## config.mk

```make
export PLATFORM = ihp-sg13g2
export DESIGN_NAME = i2c_reg_seq
export DESIGN_NICKNAME = d
export VERILOG_FILES = /design/src/rtl/i2c_reg_seq_pkg.sv /design/src/rtl/i2c_reg_seq.sv
export SDC_FILE = /design/constraint.sdc
export NUM_CORES = 1
export LEC_CHECK = 0
export BUFFER_PORTS_ARGS = -buffer_cell sg13g2_buf_2
export CORE_MARGIN = 35
export CORE_UTILIZATION = 49
export CTS_BUF_LIST = sg13g2_buf_8
export DETAILED_ROUTE_END_ITERATION = 10
export MAX_ROUTING_LAYER = Metal4
export PLACE_DENSITY_LB_ADDON = 0.08
export SYNTH_ARGS = -nofsm -noshare
export SYNTH_HDL_FRONTEND = slang
export SYNTH_SLANG_ARGS = --single-unit
```

## constraint.sdc

```tcl
create_clock -name clk_i -period 1.2 [get_ports clk_i]
set_clock_uncertainty 0.1 [all_clocks]
set_input_delay 0.18 -clock clk_i [delete_from_list [all_inputs] [get_ports clk_i]]
set_output_delay 0.18 -clock clk_i [all_outputs]
set_load 0.005 [all_outputs]
```

## src/rtl/i2c_reg_seq_pkg.sv

```systemverilog
// Shared types and constants for the I2C register-access sequencer.
package i2c_reg_seq_pkg;

  typedef enum logic [2:0] {
    CMD_START   = 3'd0,
    CMD_WR      = 3'd1,
    CMD_RD      = 3'd2,
    CMD_STOP    = 3'd3,
    CMD_RESTART = 3'd4
  } i2c_cmd_e;

  typedef enum logic [3:0] {
    S_IDLE    = 4'd0,
    S_START   = 4'd1,
    S_DEV_W   = 4'd2,
    S_REG     = 4'd3,
    S_WDATA   = 4'd4,
    S_RESTART = 4'd5,
    S_DEV_R   = 4'd6,
    S_RDATA   = 4'd7,
    S_STOP    = 4'd8,
    S_RESP    = 4'd9
  } seq_state_e;

  localparam logic [7:0]  I2C_RD_LAST_NACK = 8'h01;
  localparam logic [15:0] TIMEOUT_CYCLES   = 16'd65535;

  function automatic i2c_cmd_e state_cmd(input seq_state_e s);
    case (s)
      S_START:   return CMD_START;
      S_RESTART: return CMD_RESTART;
      S_STOP:    return CMD_STOP;
      S_RDATA:   return CMD_RD;
      default:   return CMD_WR;
    endcase
  endfunction

  function automatic logic is_byte_state(input seq_state_e s);
    case (s)
      S_DEV_W, S_REG, S_WDATA, S_DEV_R, S_RDATA: return 1'b1;
      default:                                   return 1'b0;
    endcase
  endfunction

  // Successor of a state once its command completed without error.
  function automatic seq_state_e next_state(input seq_state_e s, input logic rnw);
    case (s)
      S_START:   return S_DEV_W;
      S_DEV_W:   return S_REG;
      S_REG:     return rnw ? S_RESTART : S_WDATA;
      S_WDATA:   return S_STOP;
      S_RESTART: return S_DEV_R;
      S_DEV_R:   return S_RDATA;
      S_RDATA:   return S_STOP;
      S_STOP:    return S_RESP;
      default:   return S_IDLE;
    endcase
  endfunction

endpackage

```

## src/rtl/i2c_reg_seq.sv

```systemverilog
// Turns one register read/write request into an I2C master command sequence.
// Optional per-command watchdog enabled by defining I2C_REG_SEQ_TIMEOUT_EN.
module i2c_reg_seq
  import i2c_reg_seq_pkg::*;
#(
  parameter logic [15:0] DVSR = 16'd250
) (
  input  logic        clk_i,
  input  logic        rst_i,
  input  logic        req_valid_i,
  output logic        req_ready_o,
  input  logic        req_rnw_i,
  input  logic [6:0]  req_dev_addr_i,
  input  logic [7:0]  req_reg_addr_i,
  input  logic [7:0]  req_wdata_i,
  output logic        rsp_valid_o,
  output logic [7:0]  rsp_rdata_o,
  output logic        rsp_err_o,
  output logic [2:0]  cmd_o,
  output logic [7:0]  din_o,
  output logic [15:0] dvsr_o,
  output logic        wr_i2c_o,
  input  logic        ready_i,
  input  logic        done_tick_i,
  input  logic        ack_i,
  input  logic [7:0]  dout_i
);

  seq_state_e state_r, state_s;
  logic       wait_r, wait_s;   // 0: ISSUE phase, 1: WAIT phase
  logic       skip_r, skip_s;
  logic       rnw_r, rnw_s;
  logic [6:0] dev_r, dev_s;
  logic [7:0] reg_addr_r, reg_addr_s, wdata_r, wdata_s;
  logic       ready_r, rsp_valid_r, rsp_valid_s, err_r, err_s, wr_r, wr_s;
  logic [7:0] rdata_r, rdata_s, din_r, din_s, issue_din_s;
  logic [2:0] cmd_r, cmd_s;
`ifdef I2C_REG_SEQ_TIMEOUT_EN
  logic [15:0] to_cnt_r, to_cnt_s;
`endif

  assign req_ready_o = ready_r;
  assign rsp_valid_o = rsp_valid_r;
  assign rsp_rdata_o = rdata_r;
  assign rsp_err_o   = err_r;
  assign cmd_o       = cmd_r;
  assign din_o       = din_r;
  assign wr_i2c_o    = wr_r;
  assign dvsr_o      = DVSR;

  // Byte presented on din_o when the current state issues its command.
  always_comb begin
    issue_din_s = 8'h00;
    case (state_r)
      S_DEV_W: issue_din_s = {dev_r, 1'b0};
      S_REG:   issue_din_s = reg_addr_r;
      S_WDATA: issue_din_s = wdata_r;
      S_DEV_R: issue_din_s = {dev_r, 1'b1};
      S_RDATA: issue_din_s = I2C_RD_LAST_NACK;
      default: issue_din_s = 8'h00;
    endcase
  end

  // Next-state and next-output logic.
  always_comb begin
    state_s     = state_r;
    wait_s      = wait_r;
    skip_s      = 1'b0;
    rnw_s       = rnw_r;
    dev_s       = dev_r;
    reg_addr_s  = reg_addr_r;
    wdata_s     = wdata_r;
    rsp_valid_s = 1'b0;
    err_s       = err_r;
    wr_s        = 1'b0;
    rdata_s     = rdata_r;
    din_s       = din_r;
    cmd_s       = cmd_r;
    case (state_r)
      S_IDLE: begin
        if (req_valid_i) begin
          rnw_s      = req_rnw_i;
          dev_s      = req_dev_addr_i;
          reg_addr_s = req_reg_addr_i;
          wdata_s    = req_wdata_i;
          err_s      = 1'b0;
          state_s    = S_START;
          wait_s     = 1'b0;
        end else begin
          state_s = S_IDLE;
        end
      end
      S_RESP: state_s = S_IDLE;
      default: begin
        if (!wait_r) begin
          if (ready_i) begin
            wr_s   = 1'b1;
            cmd_s  = state_cmd(state_r);
            din_s  = issue_din_s;
            wait_s = 1'b1;
            skip_s = 1'b1;
          end else begin
            wait_s = 1'b0;
          end
        end else if (is_byte_state(state_r)) begin
          if (done_tick_i) begin
            wait_s = 1'b0;
            if (state_r == S_RDATA) begin
              rdata_s = dout_i;
              state_s = S_STOP;
            end else if (ack_i) begin
              err_s   = 1'b1;
              state_s = S_STOP;
            end else begin
              state_s = next_state(state_r, rnw_r);
            end
          end else begin
            wait_s = 1'b1;
          end
        end else if (!skip_r && ready_i) begin
          // The master drops ready only after seeing the strobe, so the first WAIT cycle is skipped.
          wait_s      = 1'b0;
          state_s     = next_state(state_r, rnw_r);
          rsp_valid_s = (state_r == S_STOP);
        end else begin
          wait_s = 1'b1;
        end
      end
    endcase
`ifdef I2C_REG_SEQ_TIMEOUT_EN
    to_cnt_s = 16'd0;
    if (state_r != S_IDLE && state_r != S_RESP) begin
      if (to_cnt_r == TIMEOUT_CYCLES) begin
        err_s  = 1'b1;
        wr_s   = 1'b0;
        cmd_s  = cmd_r;
        din_s  = din_r;
        wait_s = 1'b0;
        skip_s = 1'b0;
        if (state_r == S_STOP) begin
          state_s     = S_RESP;
          rsp_valid_s = 1'b1;
        end else begin
          state_s     = S_STOP;
          rsp_valid_s = 1'b0;
        end
      end else if (state_s != state_r || wait_s != wait_r) begin
        to_cnt_s = 16'd0;
      end else begin
        to_cnt_s = to_cnt_r + 16'd1;
      end
    end else begin
      to_cnt_s = 16'd0;
    end
`endif
  end

  // State and registered outputs.
  always_ff @(posedge clk_i or negedge rst_i) begin
    if (!rst_i) begin
      state_r     <= S_IDLE;
      wait_r      <= 1'b0;
      skip_r      <= 1'b0;
      rnw_r       <= 1'b0;
      dev_r       <= 7'd0;
      reg_addr_r  <= 8'd0;
      wdata_r     <= 8'd0;
      ready_r     <= 1'b1;
      rsp_valid_r <= 1'b0;
      err_r       <= 1'b0;
      wr_r        <= 1'b0;
      rdata_r     <= 8'd0;
      din_r       <= 8'd0;
      cmd_r       <= 3'd0;
`ifdef I2C_REG_SEQ_TIMEOUT_EN
      to_cnt_r    <= 16'd0;
`endif
    end else begin
      state_r     <= state_s;
      wait_r      <= wait_s;
      skip_r      <= skip_s;
      rnw_r       <= rnw_s;
      dev_r       <= dev_s;
      reg_addr_r  <= reg_addr_s;
      wdata_r     <= wdata_s;
      ready_r     <= (state_s == S_IDLE);
      rsp_valid_r <= rsp_valid_s;
      err_r       <= err_s;
      wr_r        <= wr_s;
      rdata_r     <= rdata_s;
      din_r       <= din_s;
      cmd_r       <= cmd_s;
`ifdef I2C_REG_SEQ_TIMEOUT_EN
      to_cnt_r    <= to_cnt_s;
`endif
    end
  end

endmodule
```

==> results of run 1 <==
stage by stage:
step	cell area (um^2)	setup TNS (ps)
2_1_floorplan	4890	0
3_3_place_gp	5461	-463.0
3_5_place_dp	5461	-132.6
4_1_cts	5734	0
5_1_grt	5835	-566.8
6_report	5835	0
worst reg2reg max path, stage delays in order (launching register included):
cell	delay, ps
dfrbpq_2	220
buf_8	90
and2_1	90
a22oi_1	70
or3_1	140
a221oi_1	210
or4_1	150
worst min path at each step:
stage	from	to	slack (ps)	depth (start not counted)
after floorplan	rsp_err_o	rsp_err_o	170	2
after global placement	rsp_err_o	rsp_err_o	180	2
after detailed placement	rsp_err_o	rsp_err_o	180	2
after CTS	req_reg_addr_i[3]	reg_addr_r[3]	80	2
after global routing	req_dev_addr_i[3]	dev_r[3]	80	2
final	req_wdata_i[0]	wdata_r[0]	90	2
final cells by class:
| cell class | instances | share of cell area, % |
|---|---|---|
| clock buffers | 9 | 3.638 |
| repair buffers | 113 | 18.07 |
| tie cells | 16 | 1.990 |
| flip-flops and latches | 52 | 43.78 |
| clock inverters | 4 | 0.3731 |
| inverters | 8 | 0.8085 |
| multi-input cells | 156 | 31.34 |
cells in the mapped netlist:
library cell	number	area, um^2
nand2_1	9	65.32
and4_1	1	14.52
a21o_1	2	25.40
or3_1	2	25.40
xor2_1	1	14.52
nand4_1	1	10.89
buf_2	6	54.43
nand2b_1	3	27.22
dfrbpq_1	52	2547
nor2b_1	5	45.36
a21oi_1	22	199.6
nor4_1	1	10.89
buf_8	3	70.76
inv_1	7	38.10
nor2b_2	2	25.40
nor2_1	23	166.9
inv_2	1	7.258
tielo	1	7.258
a22oi_1	14	151.9
buf_16	2	90.72
a21oi_2	1	14.52
nor3_2	2	32.66
nor3_1	5	45.36
nand3b_1	1	12.70
tiehi	1	7.258
buf_4	2	29.03
nor2_2	1	10.89
or4_1	1	14.52
a221oi_1	5	72.58
o21ai_1	6	54.43
and2_1	7	63.50
buf_1	17	123.4
or2_1	4	36.29
mux2_1	37	671.3
power by group:
part | internal [mW] | switching, mW
sequential | 3.50 | 0.336
clock | 0.562 | 0.408
combinational | 1.35 | 1.15
total | 5.41 | 1.89
cell families after synthesis:
kind of cell / Yosys count / synth area share (%)
buffers and inverters: 38 / 8.641
other: 2 / 0.3032
muxes: 37 / 14.02
AOI/OAI and AO/OA: 50 / 10.83
DFF: 52 / 53.21
xor gates and xnor gates: 1 / 0.3032
and+or+nand+nor: 68 / 12.70
metal layers:
metal	up-vias	part of all wire [%]	global-route usage (%)
Metal1	1099	-	-
Metal2	923	55	12.49
Metal3	40	43	7.851
Metal4	0	1.7	0
Metal5	-	0	-
state kept, by name, indices dropped and copies added (netlist names):
signal	flops
req_ready_o	1
wr_i2c_o	1
cmd_o	3
rnw_r	1
wait_r	1
rsp_valid_o	1
state_r	4
din_o	8
wdata_r	8
reg_addr_r	8
rsp_rdata_o	8
rsp_err_o	1
dev_r	7
what timing repair did:
action	in CTS	in global routing
setup endpoints to repair	16	32
setup buffers	1	5
hold buffers	0	0
pin swaps	2	5
resized for setup	11	11
gates cloned	0	0
==> impl_results.md, run 1 <==
- Drc violations: 0
- Clock buffer depth: 2
- Critical Path Max Stage Delay: 220 ps
- CTS Buf Count: 9
- Slew Limit Fails: 0
- Post-synthesis cell count: 248
- Final WL: 10480 um
- Area of the core: 9299 um^2
- H-tree depth: 3
- R2R setup slack: 9 ps
- # Taps: 0
- Max Fclk: about 840 MHz
- Max Cap Viol: 0
- Critical path buffers and inverters: 1
- Die Ht: 168.9 um
- Actual slew at the worst max-slew pin: 231.0 ps
- Layout Nets: between 300 and 400
- Clock latency on the worst-skew pair: around 170 ps
- Hpwl dp: 8773 um
- Rel. slew slack: 90.79%
- Minimum clock period: 1191 ps
- RSZ-0062 raised after global routing: true
- Cell count after placement: 339
- Die X-Extent: 168.9 um
- Largest net degree at the start of global routing: 9
- Vias/cell: 5.760
- Crit path kind: reg -> reg
- Metal3 Routed Length: 4551 um
- Final Worst Setup Slack: around 9 ps
- Most common cell after layout, fill and taps aside: buf_2
- IO Pins: 77
- Core Util, Final: 62.75%
- Starting Density: 51.49%
- Synth cell types: 34
- CP arrival: 1150 ps
- Cell family with most CP delay: simple AND/OR/NAND/NOR gates
- First-pass DRT Iterations: 4
- Reg-to-reg critical path startpoint: state_r[0]
- Yosys Warn Count: 1
- Hold Fails Final Rpt: 0
- Mapped cell area: 4788 um^2
- CTS sink cnt: 52
- Area Overhead vs Synth: 21.86%
- Ant diodes: 0
- Die footprint: 28510 um^2
- IO Port Bufs: 60
- Slowest cell on crit path: dfrbpq_2
- Final Instance Count excl. Fillers: 358
- Outcome: complete, no violations
- Grt ovf: 0
- Via count: 2062
- CP Max Fanout: 8
- Max-fanout violation count: 0
- Metal2 Routed Length: 5751 um
- Period utilization: 99.27%
- Post-synthesis register bit count: 52
- Initial antenna violation count: 0
- Row count: 25
- Gpl congestion: 0.6339
- Most frequent cells in the layout: buf_2, dfrbpq_1, mux2_1
- VDD IR max: roughly 0.014 V
- Critical Path End: req_ready_o
- Hold Worst Slack: 94.32 ps
- Worst R2R Path Depth: 6
- Setup crit end kind: register
- Fillers: 477
- Number of global-route vias before repair: about 2200
- Leakage: 254.6 nW
- Setup crit start: state_r[0]
- Area occupied by multi-input gates: 1829 um^2
- Global-route wire length before repair: 15490 um
- Total track usage: under 10%
- CTS tree: built
- Register Area: 2555 um^2
- Worst path cell trace: buf_8 -> and2_1 -> a22oi_1 -> or3_1 -> a221oi_1 -> or4_1
- Place WS: -79.21 ps
- WL per Instance: 29.28 um
- Share of layout cells above drive strength 1: 29.33%
- WL Metal4: about 180 um
- Worst Hold Class: in -> reg
- WP depth: 6
- RR Endpoint: req_ready_o
- Synth Area per Inst: 19.31 um^2
- Clk slew on worst S/H paths: 30 ps
- Critical path launch point type: register
- Final setup vio count: 0
- CP required: 1160 ps
- CTS root buf: buf_8
- Initial drt markers: 106
- ANT nets after route: 0
- P per Cell Area: about 1300 nW/um^2
- Total power: 7.301 mW
- Register area share after synthesis: between 50% and 60%
Note: power is estimated with default switching activity, not from simulation.
==> inputs of run 2 (changes only) <==
--- a/config.mk
+++ b/config.mk
@@ -6,6 +6,7 @@
 export NUM_CORES = 1
 export LEC_CHECK = 0
 export BUFFER_PORTS_ARGS = -buffer_cell sg13g2_buf_2
+export CORE_ASPECT_RATIO = 1.25
 export CORE_MARGIN = 35
 export CORE_UTILIZATION = 49
 export CTS_BUF_LIST = sg13g2_buf_8
==> run 2 against run 1 <==
Setup slack got worse by 2.1 ps. Largest power group unchanged. Fmax is 0.17% lower. Core utilization up 2.2 points.
==> impl_results.md, run 2 (synthesized netlist as in run 1, its figures left out) <==
- Drc violations: 0
- Clk slew on worst S/H paths: 30 ps
- Place WS: -49.71 ps
- Area of the core: 9348 um^2
- IO Port Bufs: 60
- Number of global-route vias before repair: 2294
- Final Worst Setup Slack: approximately 6.7 ps
- CTS tree: built
- Largest net degree at the start of global routing: 9
- Final WL: 11080 um
- Area Overhead vs Synth: 26.79%
- Minimum clock period: 1193 ps
- Hold Fails Final Rpt: 0
- Row count: 28
- Die Ht: 180.5 um
- RSZ-0062 raised after global routing: true
- Setup crit start: state_r[1]
- Ant diodes: 0
- Total track usage: 7.052%
- Core Util, Final: roughly 65%
- Die footprint: 28600 um^2
- Slew Limit Fails: 0
- Die X-Extent: 158.4 um
- Period utilization: 99.44%
- Max-fanout violation count: 0
- Fillers: slightly below 500
- IO Pins: between 70 and 80
- Leakage: 246.3 nW
- CTS root buf: buf_8
- Vias/cell: 5.676
- CP arrival: roughly 1200 ps
- Worst Hold Class: in -> reg
- Setup crit end kind: register
- Grt ovf: 0
- Global-route wire length before repair: 16280 um
- Crit path kind: reg -> reg
- P per Cell Area: 1251 nW/um^2
- Hpwl dp: a little over 9000 um
- Clock buffer depth: 2
- Max Fclk: 838.0 MHz
- Initial antenna violation count: 0
- Critical path launch point type: register
- Starting Density: 51.22%
- CTS sink cnt: 52
- First-pass DRT Iterations: 4
- CTS Buf Count: 9
- Gpl congestion: roughly 0.65
- ANT nets after route: 0
- Via count: 2083
- CP required: 1160 ps
- Rel. slew slack: 90.82%
- Clock latency on the worst-skew pair: roughly 170 ps
- WL per Instance: about 30 um
- # Taps: 0
- Max Cap Viol: 0
- Initial drt markers: 102
- VDD IR max: 0.01067 V
- Most common cell after layout, fill and taps aside: buf_2
- Actual slew at the worst max-slew pin: 230.2 ps
- CP Max Fanout: 4
- Most frequent cells in the layout: buf_2, dfrbpq_1, buf_1
- H-tree depth: 3
- Share of layout cells above drive strength 1: a little under 30%
- Reg-to-reg critical path startpoint: state_r[1]
- Hold path startpoint: req_wdata_i[0]
- Layout Nets: 403
- Outcome: complete, no violations
- Final setup vio count: 0
[run 2: cell types whose count changed in the layout (fill, tap and decap cells not counted), sizes merged]
| cell | before | now |
|---|---|---|
| buf | 122 | 131 |
[run 2: worst paths after layout]
kind,end,slack [ps],cells after the start
worst max-delay path,req_ready_o,7,6
worst min-delay path,wdata_r[0],100,2
worst max register to register,req_ready_o,7,6
worst min register to register,rsp_err_o,180,2
max in group asynchronous,rsp_rdata_o[0],550,2
min in group asynchronous,dev_r[6],160,1
[run 2: repair_timing]
item | 4_1_cts | 5_1_grt
pin swaps | 2 | 9
hold buffers | 0 | 0
endpoints found under the setup margin | 14 | 34
setup buffers | 2 | 4
gates resized for setup | 8 | 17
[run 2: per-layer routing]
layer	routed length [um]	up-vias	global-route usage, %
Metal4	405	0	0.1361
Metal3	4419	67	7.598
Metal2	6257	902	13.27
Metal5	0	-	-
Metal1	-	1114	-
[run 2: final cells by class]
cell class / instances / area [um^2] / share of cell area (%)
clock buffers: 9 / 212.3 / 3.497
clock inverters: 4 / 21.77 / 0.3586
inverters: 8 / 45.36 / 0.7472
multi-input cells: 156 / 1831 / 30.16
flip-flops and latches: 52 / 2555 / 42.08
tie cells: 16 / 116.1 / 1.913
repair buffers: 122 / 1290 / 21.25
[run 2: stage by stage]
step	TNS [ps]	instance area, um^2	total power, mW	std cells	hold WS (ps)
after floorplan	0	4890	5.374	262	169.3
after global placement	-43.02	5636	6.331	348	174.4
after detailed placement	-118.4	5636	6.371	348	179.0
after CTS	-11.47	5929	7.443	363	80.61
after global routing	-217.7	6071	8.028	367	78.93
final	0	6071	7.596	367	95.06
[run 2: power by group]
group / switching, mW / internal (mW) / total [mW]
combinational: 1.24 / 1.58 / 2.82
sequential: 0.310 / 3.49 / 3.80
clock: 0.410 / 0.562 / 0.972
[run 2: worst max-delay path: stages (launching register included)]
cell and delay, ps:
dfrbpq_2 210, buf_8 90, nor2b_2 110, a22oi_1 60, or3_1 160, a221oi_1 200
or4_1 150
==> inputs of run 3 (changes only) <==
--- a/config.mk
+++ b/config.mk
@@ -5,14 +5,16 @@
 export SDC_FILE = /design/constraint.sdc
 export NUM_CORES = 1
 export LEC_CHECK = 0
+export ABC_AREA = 1
 export BUFFER_PORTS_ARGS = -buffer_cell sg13g2_buf_2
 export CORE_ASPECT_RATIO = 1.25
 export CORE_MARGIN = 35
-export CORE_UTILIZATION = 49
+export CORE_UTILIZATION = 53
 export CTS_BUF_LIST = sg13g2_buf_8
 export DETAILED_ROUTE_END_ITERATION = 10
 export MAX_ROUTING_LAYER = Metal4
 export PLACE_DENSITY_LB_ADDON = 0.08
+export SLEW_MARGIN = 5
 export SYNTH_ARGS = -nofsm -noshare
 export SYNTH_HDL_FRONTEND = slang
 export SYNTH_SLANG_ARGS = --single-unit
==> constraint.sdc (replaced) <==
create_clock -name clk_i -period 1.34 [get_ports clk_i]
set_clock_uncertainty 0.1 [all_clocks]
set_input_delay 0.201 -clock clk_i [delete_from_list [all_inputs] [get_ports clk_i]]
set_output_delay 0.201 -clock clk_i [all_outputs]
set_load 0.005 [all_outputs]
==> run 3 against run 2 <==
Final cell count shrank 13%. Setup slack gained 100 ps. Wire length shrank 16%. Register-to-register slack gained 100 ps. Critical path type unchanged. Largest cell class unchanged.
==> impl_results.md, run 3 <==
- Most frequent cells in the layout: buf_2, dfrbpq_1, mux2_1
- Vias/cell: around 5.5
- Register area share after synthesis: 57.64%
- Gpl congestion: roughly 0.65
- Seq pwr share: between 50% and 60%
- Mapped cell area: 4420 um^2
- Worst Hold Class: in -> reg
- Most common cell after layout, fill and taps aside: buf_2
- Area Overhead vs Synth: 20.48%
- Die X-Extent: 151.7 um
- Crit path kind: reg -> reg
- Post-synthesis register bit count: 52
- Mux cell area share after synthesis: between 10% and 20%
- Internal Pwr Total: 4.393 mW
- Row count: 26
- Sw Pwr: 1.388 mW
- Synth area leaders: dfrbpq_1, mux2_1, nor2_1, a21oi_1, buf_1
- WL Metal4: 293 um
- Drc violations: 0
- Most instantiated library cell after synthesis: dfrbpq_1
- Yosys Warn Count: 1
- Final Worst Setup Slack: 111.7 ps
- P per Cell Area: ~1100 nW/um^2
- IO Port Bufs: 60
- Critical path launch point type: register
- Grt ovf: 0
- WL per Instance: 29.09 um
- Post-synthesis cell count: ~230
- CTS Hold Bufs: 0
- Clock buffer depth: 2
- CTS tree: built
- Final setup vio count: 0
- Global-route wire length before repair: 13330 um
- Slew Limit Fails: 0
- CP Max Fanout: 8
- Initial drt markers: 66
- Largest net degree at the start of global routing: 9
- ANT nets after route: 0
- Metal3 Routed Length: 3815 um
- Post-synthesis compound-gate area fraction: 6.484%
- Commonest cells post-synth: dfrbpq_1, mux2_1, nor2_1
- Via count: roughly 1800
- Post-Route Setup TNS: 0 ps
- Switching Share: 24.01%
- Leakage: around 200 nW
- Synth Area per Inst: 19.13 um^2
- Die footprint: 26100 um^2
- R2R setup slack: 110 ps
- VDD IR max: 0.009199 V
- Area of the core: ~8000 um^2
- CTS Buf Count: 9
- CP arrival: 1190 ps
- IO Pins: 77
- Outcome: complete, no violations
- Power share of the clock group: 15.1%
- Actual slew at the worst max-slew pin: 252.3 ps
- Synth cell types: 26
- Fillers: 404
- Setup crit end kind: register
- Max Cap Viol: 0
- Clk slew on worst S/H paths: 30 ps
- Synth Flop Type: dfrbpq_1
- Total power: 5.781 mW
- Logic pwr share: between 20% and 30%
- Max Fclk: about 800 MHz
- Initial antenna violation count: 0
- CP required: 1300 ps
- First-pass DRT Iterations: 4
- Area leader, netlist: dfrbpq_1
- Die Ht: 172.1 um
- H-tree depth: 3
- Rel. slew slack: 89.94%
- Minimum clock period: around 1200 ps
- Main combinational cell family by area after synthesis: simple AND/OR/NAND/NOR gates
- Simple-Gate Fraction of Synth Area: 15.31%
- CTS root buf: buf_8
- Metal2 Routed Length: 5230 um
- Hpwl dp: 7820 um
- Synth top area share: 57.64%
- Share of layout cells above drive strength 1: 32.09%
- Max-fanout violation count: 0
- Ant diodes: 0
- Layout Nets: 357
- CTS sink cnt: 52
- Hold Fails Final Rpt: 0
- Period utilization: 91.67%
- Final Instance Count excl. Fillers: about 320
- Final WL: about 9300 um
- Cell count after placement: 307
- Number of global-route vias before repair: 1855
- Clock latency on the worst-skew pair: about 180 ps
- Hold Worst Slack: 105.0 ps
- # Taps: 0
- Starting Density: 55.11%
- Place WS: around 39 ps
- XOR/XNOR Fraction of Synth Area: 0%
- DR top layer: Metal4
- Total track usage: 6.652%
- RSZ-0062 raised after global routing: false
[run 3: metrics by stage]
stage	cell area [um^2]	util [%]
floorplan	4521	-
global placement	5066	63.17
detailed placement	5066	63.17
CTS	5300	66.09
global route	5325	66.40
finish	5325	66.40
[run 3: logic make-up (layout without fill, tap and decap cells)]
logic type,count (synthesis),in the layout
AND/OR/NAND/NOR,76,76
flip-flops,52,52
buffers and inverters,43,119
multiplexers,31,31
AO/OA/AOI/OAI,27,27
other,2,16
[run 3: worst paths after layout]
check	depth (start not counted)	start	endpoint
max	6	state_r[3]	wdata_r[1]
min	3	req_rnw_i	rnw_r
max reg2reg	6	state_r[3]	wdata_r[1]
min reg2reg	2	rsp_err_o	rsp_err_o
max in group asynchronous	3	rst_i	rsp_rdata_o[4]
min in group asynchronous	2	rst_i	reg_addr_r[3]
[run 3: area by class of cell]
class	count	area (um^2)	share of cell area [%]
clock buffer	9	212.3	3.986
clock inverter	4	21.77	0.4089
inverter	21	127.0	2.385
multi-input combinational	134	1530	28.72
sequential	52	2555	47.97
tie	16	116.1	2.181
timing repair buffer	85	763.9	14.34
[run 3: metal layers]
metal   GRT usage [%]  vias to the layer above
Metal3          7.088                       50
Metal4        0.05203                        0
Metal1              -                      959
Metal2          12.68                      764
Metal5              -                        -
[run 3: repair_timing]
action / 4_1_cts / 5_1_grt
setup buffers: 0 / 1
hold endpoints to repair: 0 / 0
gates resized for setup: 0 / 7
setup endpoints to repair: 0 / 33
[run 3: power by group through the flow]
stage               logic, mW  clock network, mW  registers, mW
global placement         1.58                  0           3.32
detailed placement       1.61                  0           3.33
global route             1.77              0.939           3.37
CTS                      1.61              0.891           3.32
floorplan                1.10                  0           3.26
finish                   1.59              0.875           3.31
[run 3: critical path, stage by stage, from the launching register on]
cell	delay, ps
dfrbpq_2	210
nor2_1	130
nand2_2	110
nor2_2	90
buf_2	120
buf_2	150
mux2_1	190
